--- src/rtl/demux3_onehot_buf_pkg.sv ---
// Shared select encoding and legality check for the one-hot 3-way mux/demux pair.
// Keeping them here keeps the mux and this block decoding Sel the same way.
package demux3_onehot_buf_pkg;

  localparam int SEL_W = 3;
  localparam int NUM_CH = 3;

  localparam logic [SEL_W-1:0] SEL_CH1 = 3'b001;
  localparam logic [SEL_W-1:0] SEL_CH2 = 3'b010;
  localparam logic [SEL_W-1:0] SEL_CH3 = 3'b100;

  // True only for exactly one bit set; 000 and multi-hot patterns are illegal.
  function automatic logic onehot3(input logic [SEL_W-1:0] sel);
    return (sel == SEL_CH1) || (sel == SEL_CH2) || (sel == SEL_CH3);
  endfunction

endpackage

--- src/rtl/demux3_onehot_buf_if.sv ---
// Source stream, three sink streams and the illegal-select status of the demux.
interface demux3_onehot_buf_if #(
  parameter int WIDTH     = 32,
  parameter int ERR_CNT_W = 8
);
  logic [WIDTH-1:0]     InputData;
  logic                 InputValid;
  logic                 InputReady;
  logic [2:0]           Sel;

  logic [WIDTH-1:0]     OutputData1;
  logic [WIDTH-1:0]     OutputData2;
  logic [WIDTH-1:0]     OutputData3;
  logic                 OutputValid1;
  logic                 OutputValid2;
  logic                 OutputValid3;
  logic                 OutputReady1;
  logic                 OutputReady2;
  logic                 OutputReady3;

  logic                 SelError;
  logic [ERR_CNT_W-1:0] ErrCount;

  modport master (
    output InputData, InputValid, Sel,
    output OutputReady1, OutputReady2, OutputReady3,
    input  InputReady,
    input  OutputData1, OutputData2, OutputData3,
    input  OutputValid1, OutputValid2, OutputValid3,
    input  SelError, ErrCount
  );

  modport slave (
    input  InputData, InputValid, Sel,
    input  OutputReady1, OutputReady2, OutputReady3,
    output InputReady,
    output OutputData1, OutputData2, OutputData3,
    output OutputValid1, OutputValid2, OutputValid3,
    output SelError, ErrCount
  );
endinterface

--- src/rtl/demux3_onehot_buf_slot.sv ---
// One-entry registered output slot with valid/ready handshake and a load strobe.
module demux_slot #(
  parameter int WIDTH = 32
) (
  input  logic             clk,
  input  logic             rst,
  input  logic             load,
  input  logic [WIDTH-1:0] loadData,
  input  logic             outReady,
  output logic [WIDTH-1:0] outData,
  output logic             outValid,
  output logic             canAccept
);

  // Empty, or draining this cycle: allows a full 1 word/cycle stream.
  assign canAccept = ~outValid | outReady;

  // NOTE: sequential state uses non-blocking assignments so every register
  // samples pre-edge values, independent of block ordering.
  always_ff @(posedge clk) begin
    if (rst) begin
      // NOTE: data is reset as well as valid so the sink never sees X after reset.
      outValid <= 1'b0;
      outData  <= '0;
    end else if (load) begin
      outValid <= 1'b1;
      outData  <= loadData;
    end else if (outValid && outReady) begin
      outValid <= 1'b0;
    end
  end

endmodule

--- src/rtl/demux3_onehot_buf.sv ---
// One-hot 1:3 stream demux with per-sink registered slots; illegal selects are
// consumed, flagged with a one-cycle pulse and counted (saturating).
module demux3_onehot_buf
  import demux3_onehot_buf_pkg::*;
#(
  parameter int WIDTH     = 32,
  parameter int ERR_CNT_W = 8
) (
  input logic clk,
  input logic rst,
  demux3_onehot_buf_if.slave bus
);

  logic                 selLegal;
  logic [NUM_CH-1:0]    chReady;
  logic [NUM_CH-1:0]    canAccept;
  logic [NUM_CH-1:0]    load;
  logic [NUM_CH-1:0]    slotValid;
  logic [WIDTH-1:0]     slotData [NUM_CH];
  logic                 illegalAccept;
  logic                 selError;
  logic [ERR_CNT_W-1:0] errCount;

  assign selLegal = onehot3(bus.Sel);
  assign chReady  = {bus.OutputReady3, bus.OutputReady2, bus.OutputReady1};

  // With a legal Sel exactly one bit survives the AND; illegal words are always taken.
  assign bus.InputReady = selLegal ? |(bus.Sel & canAccept) : 1'b1;
  assign load           = {NUM_CH{bus.InputValid & selLegal}} & bus.Sel & canAccept;
  assign illegalAccept  = bus.InputValid & ~selLegal;

  for (genvar k = 0; k < NUM_CH; k++) begin : g_slot
    demux_slot #(.WIDTH(WIDTH)) u_slot (
      .clk       (clk),
      .rst       (rst),
      .load      (load[k]),
      .loadData  (bus.InputData),
      .outReady  (chReady[k]),
      .outData   (slotData[k]),
      .outValid  (slotValid[k]),
      .canAccept (canAccept[k])
    );
  end

  always_ff @(posedge clk) begin
    if (rst) begin
      selError <= 1'b0;
      errCount <= '0;
    end else begin
      selError <= illegalAccept;
      if (illegalAccept && (errCount != '1)) begin
        errCount <= errCount + 1'b1;
      end
    end
  end

  assign bus.OutputData1  = slotData[0];
  assign bus.OutputData2  = slotData[1];
  assign bus.OutputData3  = slotData[2];
  assign bus.OutputValid1 = slotValid[0];
  assign bus.OutputValid2 = slotValid[1];
  assign bus.OutputValid3 = slotValid[2];
  assign bus.SelError     = selError;
  assign bus.ErrCount     = errCount;

endmodule

--- src/flat_wrapper.sv ---
// flat-port wrapper written by rule: the top's interface ports become plain ports
module demux3_onehot_buf_flat import demux3_onehot_buf_pkg::*;
#(
  parameter int WIDTH     = 32,
  parameter int ERR_CNT_W = 8
)
  (clk, rst, bus_InputData, bus_InputValid, bus_Sel, bus_OutputReady1, bus_OutputReady2, bus_OutputReady3, bus_InputReady, bus_OutputData1, bus_OutputData2, bus_OutputData3, bus_OutputValid1, bus_OutputValid2, bus_OutputValid3, bus_SelError, bus_ErrCount);
  demux3_onehot_buf_if #(.WIDTH(WIDTH), .ERR_CNT_W(ERR_CNT_W)) bus_i ();
  input logic clk;
  input logic rst;
  input wire logic [$bits(bus_i.InputData)-1:0] bus_InputData;
  input wire logic [$bits(bus_i.InputValid)-1:0] bus_InputValid;
  input wire logic [$bits(bus_i.Sel)-1:0] bus_Sel;
  input wire logic [$bits(bus_i.OutputReady1)-1:0] bus_OutputReady1;
  input wire logic [$bits(bus_i.OutputReady2)-1:0] bus_OutputReady2;
  input wire logic [$bits(bus_i.OutputReady3)-1:0] bus_OutputReady3;
  output wire logic [$bits(bus_i.InputReady)-1:0] bus_InputReady;
  output wire logic [$bits(bus_i.OutputData1)-1:0] bus_OutputData1;
  output wire logic [$bits(bus_i.OutputData2)-1:0] bus_OutputData2;
  output wire logic [$bits(bus_i.OutputData3)-1:0] bus_OutputData3;
  output wire logic [$bits(bus_i.OutputValid1)-1:0] bus_OutputValid1;
  output wire logic [$bits(bus_i.OutputValid2)-1:0] bus_OutputValid2;
  output wire logic [$bits(bus_i.OutputValid3)-1:0] bus_OutputValid3;
  output wire logic [$bits(bus_i.SelError)-1:0] bus_SelError;
  output wire logic [$bits(bus_i.ErrCount)-1:0] bus_ErrCount;
  assign bus_i.InputData = bus_InputData;
  assign bus_i.InputValid = bus_InputValid;
  assign bus_i.Sel = bus_Sel;
  assign bus_i.OutputReady1 = bus_OutputReady1;
  assign bus_i.OutputReady2 = bus_OutputReady2;
  assign bus_i.OutputReady3 = bus_OutputReady3;
  assign bus_InputReady = bus_i.InputReady;
  assign bus_OutputData1 = bus_i.OutputData1;
  assign bus_OutputData2 = bus_i.OutputData2;
  assign bus_OutputData3 = bus_i.OutputData3;
  assign bus_OutputValid1 = bus_i.OutputValid1;
  assign bus_OutputValid2 = bus_i.OutputValid2;
  assign bus_OutputValid3 = bus_i.OutputValid3;
  assign bus_SelError = bus_i.SelError;
  assign bus_ErrCount = bus_i.ErrCount;
  demux3_onehot_buf #(.WIDTH(WIDTH), .ERR_CNT_W(ERR_CNT_W)) u_core (.clk(clk), .rst(rst), .bus(bus_i));
endmodule
--- config.mk ---
export PLATFORM = asap7
export DESIGN_NAME = demux3_onehot_buf_flat
export DESIGN_NICKNAME = d
export VERILOG_FILES = /design/src/rtl/demux3_onehot_buf_pkg.sv /design/src/rtl/demux3_onehot_buf_if.sv /design/src/rtl/demux3_onehot_buf_slot.sv /design/src/rtl/demux3_onehot_buf.sv /design/src/flat_wrapper.sv
export SDC_FILE = /design/constraint.sdc
export NUM_CORES = 1
export LEC_CHECK = 0
export BUFFER_PORTS_ARGS = -buffer_cell BUFx2_ASAP7_75t_R
export CORE_UTILIZATION = 30
export CORNER = TC
export DETAILED_ROUTE_END_ITERATION = 16
export GPL_ROUTABILITY_DRIVEN = 0
export HOLD_SLACK_MARGIN = 15.0
export PLACE_DENSITY = 0.66
export REMOVE_ABC_BUFFERS = 1
export SLEW_MARGIN = 0
export SYNTH_ARGS = -nofsm -noshare
export SYNTH_HDL_FRONTEND = slang
export SYNTH_SLANG_ARGS = --single-unit
--- constraint.sdc ---
# times in ps, capacitances in fF
create_clock -name clk -period 210 [get_ports clk]
set_input_delay 10.5 -clock clk [delete_from_list [all_inputs] [get_ports clk]]
set_output_delay 10.5 -clock clk [all_outputs]
set_load 1 [all_outputs]
=== After elaboration in Yosys (flattened, before gate mapping) ===
Cells that the tools add are included.
W data, S select, Z words.

* Add/sub/neg operators: 1
* Equality and inequality tests: 4
* Muxes and demuxes: 7
* Bitwise operators: 12
* Reductions and logical operators: 10

{| class="wikitable"
|+ Operators with widths
! cell !! number
|-
| $and A3 B3 Y3 || 3
|-
| $add A8 B1 Y8 const B || 1
|-
| $ne A8 B8 Y1 const B || 1
|-
| $mux W1 || 7
|-
| $reduce_bool A2 Y1 || 3
|-
| $logic_and A1 B1 Y1 || 4
|-
| $not A1 Y1 || 4
|-
| $eq A3 B1 Y1 const B || 1
|-
| $eq A3 B2 Y1 const B || 1
|-
| $eq A3 B3 Y1 const B || 1
|-
| $or A1 B1 Y1 || 3
|-
| $reduce_or A3 Y1 || 1
|-
| $and A1 B1 Y1 || 2
|-
| $logic_or A1 B1 Y1 || 2
|}

* Bits in registers: 108
* Input port bits: 41
* Output and inout bits: 109
* Logic and storage cells: 42

=== Longest topological paths before layout ===
Gate-level depths: netlist of the first run.

* Word-level depth: 7
* Mapped depth: 7
* Depth with buffers taken out: 4

=== By module ===
Synthesis of the first run repeated with hierarchy kept, for this count alone.

* Cell total of the unflattened synthesis: 604
* Area total of the unflattened synthesis: 75.481 sq um

{| class="wikitable"
|+ Modules (own cells, without submodules)
! module !! instances !! cells each !! area each (sq um) !! sequential area each (sq um)
|-
| demux_slot || 3 || 177 || 22.220 || 9.623
|-
| demux3_onehot_buf || 1 || 73 || 8.821 || 2.624
|}

=== Least setup slack after synthesis of the first run ===
Ideal clock, no wire load.

* Kind: reg2reg
* Start: register u_core.g_slot[1].u_slot.outValid
* End: register u_core.g_slot[1].u_slot.outData[10]
* Library setup time: 20.1 ps
* Data arrival time: 215.0 ps
* Data required time: 189.9 ps
* Setup slack: -25.1 ps
* Stages on the path, launching flop included: 7
* Path buffers: 2
* Period minus slack after synthesis: 235.1 ps
* Path through: DFFHQNx1 NOR2x1 OR5x1 BUFx6f BUFx6f NAND2x1 OA211x2

* Longest elaborated chain between the ends: 3

{| class="wikitable"
|+ RTL lines
! item !! RTL line !! text
|-
| start, declared || demux3_onehot_buf_slot.sv:11 || <nowiki>output logic outValid,</nowiki>
|-
| start signal, assigned || demux3_onehot_buf_slot.sv:23 || <nowiki>outValid <= 1'b0;</nowiki>
|-
| start signal, assigned || demux3_onehot_buf_slot.sv:26 || <nowiki>outValid <= 1'b1;</nowiki>
|-
| start signal, assigned || demux3_onehot_buf_slot.sv:29 || <nowiki>outValid <= 1'b0;</nowiki>
|-
| $not A1 Y1 || demux3_onehot_buf_slot.sv:16 || <nowiki>assign canAccept = ~outValid | outReady;</nowiki>
|-
| $or A1 B1 Y1 || demux3_onehot_buf_slot.sv:16 ||
|-
| $and A3 B3 Y3 || demux3_onehot_buf.sv:29 || <nowiki>assign load = {NUM_CH{bus.InputValid & selLegal}} & bus.Sel & canAccept;</nowiki>
|-
| end signal, assigned || demux3_onehot_buf_slot.sv:27 || <nowiki>outData <= loadData;</nowiki>
|-
| end, declared || demux3_onehot_buf_slot.sv:10 || <nowiki>output logic [WIDTH-1:0] outData,</nowiki>
|}

Every way passes these cells.
A chain may end at the register's enable or synchronous reset.

=== Worst setup path in the final report of the first run ===
* Start: register u_core.g_slot[2].u_slot.outValid
* End: register u_core.g_slot[2].u_slot.outData[6]

* Longest elaborated chain between the ends: 3

{| class="wikitable"
|+ RTL lines
! item !! RTL line
|-
| start, declared || demux3_onehot_buf_slot.sv:11
|-
| start signal, assigned || demux3_onehot_buf_slot.sv:23
|-
| start signal, assigned || demux3_onehot_buf_slot.sv:26
|-
| start signal, assigned || demux3_onehot_buf_slot.sv:29
|-
| $not A1 Y1 || demux3_onehot_buf_slot.sv:16
|-
| $or A1 B1 Y1 || demux3_onehot_buf_slot.sv:16
|-
| $and A3 B3 Y3 || demux3_onehot_buf.sv:29
|-
| end signal, assigned || demux3_onehot_buf_slot.sv:27
|-
| end, declared || demux3_onehot_buf_slot.sv:10
|}

Every way passes these cells.

==> results.md, run 1 <==
* CTS Sinks at 108
* Global-route wire length before repair at 2670 um
* Antenna Cells at 0
* Via count of the first global-routing pass at between 5000 and 6000
* Number of H-tree levels at 3
* Power per cell area at between 10000 and 15000 nW/um^2
* Max Cap Violations at 0
* M2 wire length at 723 um
* Setup slack after placement at -28.8 ps
* Routed via count at 5635
* Async set-or-reset flop fraction in the synthesized netlist at 0
* Crit-path max FO at 8
* Final setup violating endpoints at approximately 110
* Remaining antenna violation count at 0
* Top Usage Layer GRT: M2
* Average wire per standard cell at about 1.9 um
* Area of the core at 216 um^2
* Filler cells at 1021
* Cell accounting for the most synthesized area: DFFHQNx1
* Dominant cells by area after synthesis: DFFHQNx1 (48%), OA211x2 (17%), NAND2x1 (13%)
* PortBufs at about 150
* Fin nets at ~850
* Max Slew Vio Count at 0
* Critical path class: flip-flop to flip-flop
* First-pass DRT Iterations at 3
* CTS root buf: BUFx4
* Via/cell ratio at 6.15
* Hold Vio Cnt, Final at 0
* Die area at 284 um^2
* Most used DFF post-synth: DFFHQNx1
* CTS clk-pin slew, worst paths at 30 ps
* Grt M3 use at 0.136
* Clock Path Buffers at 2
* RSZ-0062 raised after global routing: true
* Synth top area share at 0.475
* Mapped cell area at about 66 um^2
* Clock Latency Late Sink at ~67 ps
* GRT overflow at 0
* CTS Buf Count at 9
* Layout area overhead at 50.1%
* Req. time, crit path at 265 ps
* YS warnings at 1
* DRT Wirelength at roughly 1700 um
* Setup ws final at -31.9 ps
* DRT iter0 DRCs at 126
* Syn Inst Count at 505
* Outcome: finished, violations left
* Rows at between 50 and 60
* HPWL after DPL at 1030 um
* GR Util M4 at 0.0226
* M2 Track Usage GR at 0.176
* F_max at 4.13 GHz
* Worst-path cell chain: NOR2x1, OR5x2, BUFx6f, BUFx12f, NAND2x2, OA211x2
* Final hold slack at 21.2 ps
* #FFs+latches synth at 108
* Area of the multi-input gates at 28.9 um^2
* # IOs at 150
* Chip Height at between 15 and 20 um
* Crit share post-route at 1.15
* Pin count of the biggest net entering global routing at 28
* Share of cells above drive strength 1 at 0.635
* Pleak at 110 nW
* Min Tclk post-route at between 200 and 250 ps
* Routed length on M4 at 152 um
* Max IR drop VDD at roughly 3500 uV
* Slew headroom at 0.766
* Distinct cells, synth at 24
* Seq/Total Area, Yosys at 0.475
* Worst setup EP type: flip-flop
* Syn_area_per_cell at 0.131 um^2
* CP startpoint kind: flip-flop
* Clk_skew at between 4 and 5 ps
* CP arrival at around 300 ps
* Cell family with most CP delay: simple AND/OR/NAND/NOR gates
* CP max stage cell: DFFHQNx1
* Critical path buffers and inverters at 2
* Register area at 31.5 um^2
* Die width at 16.9 um
* Initial Util at 0.307
* TritonCTS clock tree: done
* Sum Neg Setup Slack at -2283 ps
* Routed length on M3 at 786 um
* Gr usage total at 0.0735
* Remaining routing DRC violations at 0
* Slew at the pin with the worst max-slew slack at approximately 75 ps
* Failing checks: negative setup slack
* Max incr delay on CP at 61 ps
* Worst Hold Class: primary input to flip-flop
worst paths after layout:
| path | cells past startpoint | endpoint | slack [ps] | start |
|---|---|---|---|---|
| hold / removal | 5 | u_core.bus.SelError | 21 | bus_InputValid |
| hold reg to reg | 2 | u_core.bus.ErrCount[6] | 76 | u_core.bus.ErrCount[6] |
| setup / recovery | 6 | u_core.g_slot[2].u_slot.outData[6] | -32 | u_core.g_slot[2].u_slot.outValid |
| setup reg to reg | 6 | u_core.g_slot[2].u_slot.outData[6] | -32 | u_core.g_slot[2].u_slot.outValid |
cell families (layout without fill, tap and decap cells):
kind of cell	count (synthesis)	after routing	share of synthesized area
xor gates and xnor gates	1	1	0.00242
and+or+nand+nor	131	131	0.179
AOI/OAI and AO/OA	114	114	0.207
buffers and inverters	151	454	0.136
DFF	108	108	0.475
cells in the final DEF, fill, tap and decap left out:
cell and count:
OR5x1 4, OA31x2 1, AND3x1 5, BUFx12f 17, AND4x1 4, OA211x2 97
BUFx10 3, BUFx2 258, AO21x1 1, OR5x2 4, INVx1 107, NOR2x2 1
XNOR2x2 1, BUFx4 12, AOI21x1 2, BUFx3 25, INVx3 3, INVx6 1
OR4x1 4, NAND2x1 44, AOI211x1 4, NOR2x1 7, NAND2x2 52, BUFx6f 22
DFFHQNx1 108, OR2x2 1, OA21x2 7, OR3x1 4, INVx2 6, AO31x2 2
AND5x1 1
area by class of cell:
class	count	area share
clock buffers	12	0.0154
clock inverters	2	0.00191
inverters	115	0.0521
multi-input cells	246	0.291
flip-flops and latches	108	0.317
well taps	108	0.0317
repair buffers	325	0.291
flip-flops by register name (all words and copies together) (netlist names):
register,flops
u_core.bus.ErrCount,8
u_core.bus.SelError,1
u_core.g_slot.u_slot.outData,96
u_core.g_slot.u_slot.outValid,3
per-layer routing:
layer  share of wire  vias to the layer above
M1                 -                     2235
M2              0.42                     2990
M4             0.088                       91
M6                 0                        0
M7                 0                        -
M5             0.039                        0
M3              0.45                      319
power by group:
group | leakage [nW] | internal, W | switching (W)
logic | 83.9 | 0.000119 | 0.0000838
registers | 23.9 | 0.000633 | 0.0000183
clock network | 2.23 | 0.000143 | 0.000201
through the flow:
stage | area (um^2) | total power [W] | instances | util
floorplan | 62.3 | 0.000753 | 469 | -
global placement | 79.2 | 0.000811 | 752 | 0.367
detailed placement | 79.2 | 0.000811 | 752 | 0.367
CTS | 96.3 | 0.00119 | 909 | 0.446
global route | 99.4 | 0.00124 | 916 | 0.461
finish | 99.4 | 0.00120 | 916 | 0.461
tightest hold or removal path: stages:
cell and delay (ps):
BUFx2 15, BUFx2 20, BUFx2 19, BUFx3 23
AND3x1 18
timing repair:
item | 4_1_cts | 5_1_grt
pin swaps | 32 | 20
cloned | 17 | 2
endpoints found under the hold margin | 108 | 2
gates resized for setup | 83 | 57
setup endpoints to repair | 106 | 111
setup buffers | 14 | 7
hold buffers | 112 | 2
synth_stat cells (all sizes together) (4+ instances only):
| master | instances |
|---|---|
| AND3 | 5 |
| AND4 | 4 |
| AOI211 | 4 |
| BUF | 36 |
| DFFHQN | 108 |
| INV | 115 |
| NAND2 | 96 |
| NOR2 | 8 |
| OA21 | 7 |
| OA211 | 97 |
| OR3 | 4 |
| OR4 | 4 |
| OR5 | 8 |
No activity file was read; power rests on OpenSTA's default activity.
==> run 2: changes to the inputs <==
--- a/config.mk
+++ b/config.mk
@@ -11,7 +11,7 @@
 export DETAILED_ROUTE_END_ITERATION = 16
 export GPL_ROUTABILITY_DRIVEN = 0
 export HOLD_SLACK_MARGIN = 15.0
-export PLACE_DENSITY = 0.66
+export PLACE_DENSITY = 0.54
 export REMOVE_ABC_BUFFERS = 1
 export SLEW_MARGIN = 0
 export SYNTH_ARGS = -nofsm -noshare
==> run 2 against run 1 <==
  * Global-route usage increased by 0.41 points
  * Core utilization increased by 0.27 points
  * Non-clock buffer count decreased by 9
  * Critical path depth unchanged
  * Clock-buffer cell count unchanged
  * The run still ends with negative setup slack unresolved
  * Sequential cell count unchanged
  * Sequential power about the same
  * Total power increased by 6.8%
  * Final area increased by 0.59%
==> results.md, run 2 (same netlist as run 1, synthesis figures left out) <==
* Outcome: finished, violations left
* Failing checks: negative setup slack
* Gr usage total at 0.0775 (+0.00407)
* Pin count of the biggest net entering global routing at 55 (+96%)
* Remaining antenna violation count at 0 (unchanged)
* Pleak at 109 nW (-0.53%)
* Clk_skew at 5.64 ps (+1.14 ps)
* Critical path class: flip-flop to flip-flop
* Global-route wire length before repair at 2790 um (+4.7%)
* Clock Latency Late Sink at 69 ps (+2 ps)
* DRT iter0 DRCs at 60 (-52%)
* Fin nets at 837 (-1.1%)
* Share of cells above drive strength 1 at 0.643 (+0.00805)
* Routed via count at 5618 (-0.30%)
* CTS clk-pin slew, worst paths at 38 ps (+7 ps)
* CTS Sinks at 108 (unchanged)
* GRT overflow at 0 (unchanged)
* Worst Hold Class: primary input to flip-flop
* Hold Vio Cnt, Final at 0 (unchanged)
* Max incr delay on CP at 62 ps (about the same)
* Max reg flops at 96 (unchanged)
* CTS root buf: BUFx4
* Number of H-tree levels at 3 (unchanged)
* Max Cap Violations at 0 (unchanged)
* Most frequent cells in the layout: BUFx2 (257), INVx1 (108), DFFHQNx1 (108)
* Area of the core at 216 um^2 (unchanged)
* Setup ws final at -38.3 ps (-6.40 ps)
* Crit-path max FO at 25 (+17)
* PortBufs at 149 (unchanged)
* Crit share post-route at 1.18 (+0.0305)
* Die width at 16.9 um (unchanged)
* Slew at the pin with the worst max-slew slack at 79.5 ps (+4.57 ps)
* Initial Util at 0.307 (unchanged)
* Worst-path cell chain: NOR2x1, OR5x2, BUFx3, BUFx12f, NAND2x2, OA211x2
* Post-layout util at 0.463 (+0.00270)
* Worst setup EP type: flip-flop
* Commonest non-fill, non-tap cell in the layout: BUFx2
* Via count of the first global-routing pass at 5493 (+2.5%)
* Critical path buffers and inverters at 2 (unchanged)
* Slew headroom at 0.752 (-0.0143)
* Largest register by flop count: u_core.g_slot.u_slot.outData
* Req. time, crit path at 267 ps (about the same)
* Min Tclk post-route at 248 ps (+6.40 ps)
* CP startpoint kind: flip-flop
* Via/cell ratio at 6.18 (+0.47%)
* RSZ-0062 raised after global routing: true
* Max IR drop VDD at 3870 uV (+11%)
* Rows at 54 (unchanged)
* CTS Buf Count at 9 (unchanged)
* Die area at 284 um^2 (unchanged)
* Filler cells at 1069 (+4.7%)
* Chip Height at 16.9 um (unchanged)
* Cell family with most CP delay: simple AND/OR/NAND/NOR gates
* CP max stage cell: DFFHQNx1
* HPWL after DPL at 1040 um (+0.84%)
* # IOs at 150 (unchanged)
* DRT Wirelength at 1800 um (+4.2%)
* Layout area overhead at 50.9%
* F_max at 4.03 GHz (-2.6%)
* Clock Path Buffers at 2 (unchanged)
* Max Slew Vio Count at 0 (unchanged)
* Average wire per standard cell at 1.98 um (+5.0%)
* Cell Count Post-Placement at 751 (-0.13%)
* CP arrival at 305 ps (+8 ps)
* Setup slack after placement at -31.1 ps (-2.27 ps)
* Power per cell area at 12800 nW/um^2 (+6.2%)
* Antenna Cells at 0 (unchanged)
* First-pass DRT Iterations at 2 (-1)
* Final setup violating endpoints at 107 (+0.94%)
* TritonCTS clock tree: done
* Remaining routing DRC violations at 0 (unchanged)
* Finished Layout Cells at 909 (-0.76%)
==> run 2: area by class of cell <==
cell class	instances	area, um^2	area share
timing repair buffer	316	28.0	0.280
clock buffer	12	1.91	0.0191
clock inverter	4	0.714	0.00715
multi-input combinational	246	29.6	0.296
sequential	108	31.5	0.315
tap	108	3.15	0.0315
inverter	115	5.16	0.0516
==> run 2: tightest hold or removal path, delay by kind of cell <==
kind                   cells  cell delay (ps)
AO/OA/AOI/OAI              1               30
buffers and inverters      4               67
==> run 2: stage by stage <==
stage          setup TNS, ps  total power, W  area (um^2)  hold slack [ps]
3_5_place_dp           -2391        0.000812         79.1             45.9
4_1_cts                -2176         0.00128         97.4             15.4
2_1_floorplan         -17477        0.000753         62.3             6.19
3_3_place_gp           -2287        0.000811         79.1             45.7
5_1_grt                -3528         0.00131          100             15.0
6_report               -2859         0.00128          100             17.7
==> run 2: final timing paths <==
check | startpoint | endpoint | slack, ps | cells past startpoint
worst min-delay path | bus_InputData[1] | u_core.g_slot[2].u_slot.outData[1] | 18 | 5
worst min register to register | u_core.bus.ErrCount[4] | u_core.bus.ErrCount[4] | 75 | 2
worst max-delay path | u_core.g_slot[0].u_slot.outValid | u_core.g_slot[0].u_slot.outData[14] | -38 | 6
worst max register to register | u_core.g_slot[0].u_slot.outValid | u_core.g_slot[0].u_slot.outData[14] | -38 | 6
==> run 2: what timing repair did <==
action	4_1_cts	5_1_grt
setup buffers	8	3
endpoints found under the setup margin	107	111
pin swaps	48	22
resized for setup	99	42
hold buffers	112	0
cloned	20	1
hold endpoints to repair	108	0
==> run 2: metal layers <==
metal  vias to the layer above  wire length, um  global-route usage  share of wire
M7                           -                0                   0              0
M6                           0                0                   0              0
M5                           0               72              0.0260          0.040
M4                          88              151              0.0226          0.084
M3                         307              878               0.156           0.49
M2                        3004              698               0.172           0.39
M1                        2219                -                   -              -
==> run 2: where the power goes <==
| group | switching, W | total (W) | internal (W) | leakage (nW) |
|---|---|---|---|---|
| Combinational | 0.0000843 | 0.000202 | 0.000118 | 82.2 |
| Clock | 0.000230 | 0.000427 | 0.000197 | 3.31 |
| Sequential | 0.0000190 | 0.000652 | 0.000633 | 23.9 |
| Total | 0.000334 | 0.00128 | 0.000947 | 109 |
==> run 3: changes to the inputs <==
--- a/config.mk
+++ b/config.mk
@@ -6,6 +6,7 @@
 export NUM_CORES = 1
 export LEC_CHECK = 0
 export BUFFER_PORTS_ARGS = -buffer_cell BUFx2_ASAP7_75t_R
+export CORE_ASPECT_RATIO = 0.75
 export CORE_UTILIZATION = 30
 export CORNER = TC
 export DETAILED_ROUTE_END_ITERATION = 16
==> run 3 against run 2 <==
  * Global-route usage about the same
  * Worst setup slack worse by 1.7 ps
  * Via count up 0.43%
  * Largest power group unchanged
  * Largest cell class unchanged
  * Highest routed layer unchanged
  * First-iteration DRC count up 110%
  * The flow still finishes with violations (negative setup slack)
  * Total power down 6.5%
==> results.md, run 3 (same netlist as run 1, synthesis figures left out) <==
* Max reg flops at 96 (unchanged)
* DRT Wirelength at 1850 um (+2.6%)
* GRT overflow at 0 (unchanged)
* Average wire per standard cell at 2.06 um (+3.9%)
* Gr usage total at 0.0773 (-0.000264)
* Max Cap Violations at 0 (unchanged)
* Slew headroom at 0.630 (-0.121)
* CP startpoint kind: flip-flop
* Crit-path max FO at 8 (-68%)
* Hold Vio Cnt, Final at 0 (unchanged)
* Die width at 19.2 um (+14%)
* Setup ws final at -40.0 ps (-1.68 ps)
* Clock Path Buffers at 2 (unchanged)
* Crit share post-route at 1.19 (+0.00802)
* TritonCTS clock tree: done
* Final hold slack at 21.3 ps (+3.68 ps)
* Layout area overhead at 48.8%
* Final setup violating endpoints at 105 (-1.9%)
* Failing checks: negative setup slack
* Routed via count at 5642 (+0.43%)
* Power per cell area at 12200 nW/um^2 (-5.1%)
* Remaining antenna violation count at 0 (unchanged)
* Fin nets at 840 (+0.36%)
* Clk_skew at 5.76 ps (+0.123 ps)
* Most frequent cells in the layout: BUFx2 (261), DFFHQNx1 (108), INVx1 (107)
* Initial Util at 0.305 (-0.00212)
* Critical path class: flip-flop to flip-flop
* PortBufs at 149 (unchanged)
* Outcome: finished, violations left
* Via/cell ratio at 6.28 (+1.7%)
* CP arrival at 306 ps (about the same)
* Largest register by flop count: u_core.g_slot.u_slot.outData
* Antenna Cells at 0 (unchanged)
* RSZ-0062 raised after global routing: true
* Die area at 285 um^2 (+0.22%)
* CTS root buf: BUFx4
* Share of cells above drive strength 1 at 0.629 (-0.0136)
* CTS clk-pin slew, worst paths at 34 ps (-4 ps)
* HPWL after DPL at 1100 um (+6.2%)
* Sum Neg Setup Slack at -2743 ps (+116 ps)
* Pleak at 109 nW (-0.52%)
* Req. time, crit path at 266 ps (about the same)
* Clock Latency Late Sink at 69 ps (about the same)
* Max IR drop VDD at 3890 uV (+0.62%)
* Area of the core at 217 um^2 (+0.70%)
* First-pass DRT Iterations at 3 (+1)
* Cell area after layout at 98.5 um^2 (-1.4%)
* Pin count of the biggest net entering global routing at 53 (-3.6%)
* Commonest non-fill, non-tap cell in the layout: BUFx2
* Chip Height at 14.9 um (-12%)
* Number of H-tree levels at 3 (unchanged)
* Worst Hold Class: primary input to flip-flop
* Worst setup EP type: flip-flop
* Global-route wire length before repair at 2810 um (+0.61%)
* Slew at the pin with the worst max-slew slack at 118 ps (+38.9 ps)
* DRT iter0 DRCs at 128 (+110%)
* Post-layout util at 0.454 (-0.00978)
* Via count of the first global-routing pass at 5446 (-0.86%)
* CTS Sinks at 108 (unchanged)
* Rows at 47 (-13%)
* Max Slew Vio Count at 0 (unchanged)
* Setup slack after placement at -30.9 ps (+0.202 ps)
* CTS Buf Count at 9 (unchanged)
* F_max at 4.00 GHz (-0.67%)
* Remaining routing DRC violations at 0 (unchanged)
* Placed cell area at 78.3 um^2 (-0.96%)
* Min Tclk post-route at 250 ps (+1.68 ps)
* # IOs at 150 (unchanged)
[run 3: changes by cell type in the layout (fill, tap and decap cells not counted), sizes merged]
cell and delta:
BUF +2, INV +1
[run 3: layer usage]
layer	track usage	up-vias	routed length, um
M6	0	0	0
M4	0.0282	78	167
M2	0.192	3009	827
M3	0.137	330	792
M1	-	2225	-
M7	0	-	0
M5	0.0216	0	61
[run 3: where the power goes]
group | leakage [nW] | switching (W) | internal [W]
Combinational | 82.8 | 0.0000849 | 0.000117
Sequential | 23.9 | 0.0000183 | 0.000633
Clock | 2.15 | 0.000221 | 0.000122
[run 3: path summary, 6_finish.rpt]
kind                            slack, ps  cells after the start                             endpoint                             start
worst max-delay path                  -40                      6  u_core.g_slot[2].u_slot.outData[23]  u_core.g_slot[2].u_slot.outValid
worst min-delay path                   21                      5  u_core.g_slot[0].u_slot.outData[28]                 bus_InputData[28]
worst max register to register        -40                      6  u_core.g_slot[2].u_slot.outData[23]  u_core.g_slot[2].u_slot.outValid
worst min register to register         75                      2               u_core.bus.ErrCount[4]            u_core.bus.ErrCount[4]
[run 3: stage by stage]
step           total power, W  std cells
4_1_cts               0.00119        896
3_3_place_gp         0.000810        735
2_1_floorplan        0.000753        469
6_report              0.00120        898
3_5_place_dp         0.000811        735
5_1_grt               0.00123        898
[run 3: timing repair]
| action | 4_1_cts | 5_1_grt |
|---|---|---|
| setup buffers | 14 | 2 |
| resized for setup | 107 | 37 |
| pin swaps | 37 | 17 |
| hold buffers | 114 | 1 |
| hold endpoints to repair | 108 | 1 |
| gates cloned | 17 | 2 |
| setup endpoints to repair | 107 | 113 |
[run 3: layout make-up]
class / count / area (um^2)
multi-input cells: 246 / 28.7
repair buffers: 319 / 28.4
clock buffers: 11 / 1.24
clock inverters: 5 / 0.729
fillers: 1072 / 119
flip-flops and latches: 108 / 31.5
well taps: 94 / 2.74
inverters: 115 / 5.19
[run 3: worst max-delay path, cell delays in order (launching register included)]
cell      delay, ps
DFFHQNx1         62
NOR2x1           15
OR5x2            63
BUFx6f           28
BUFx12f          23
NAND2x1          13
OA211x2          28
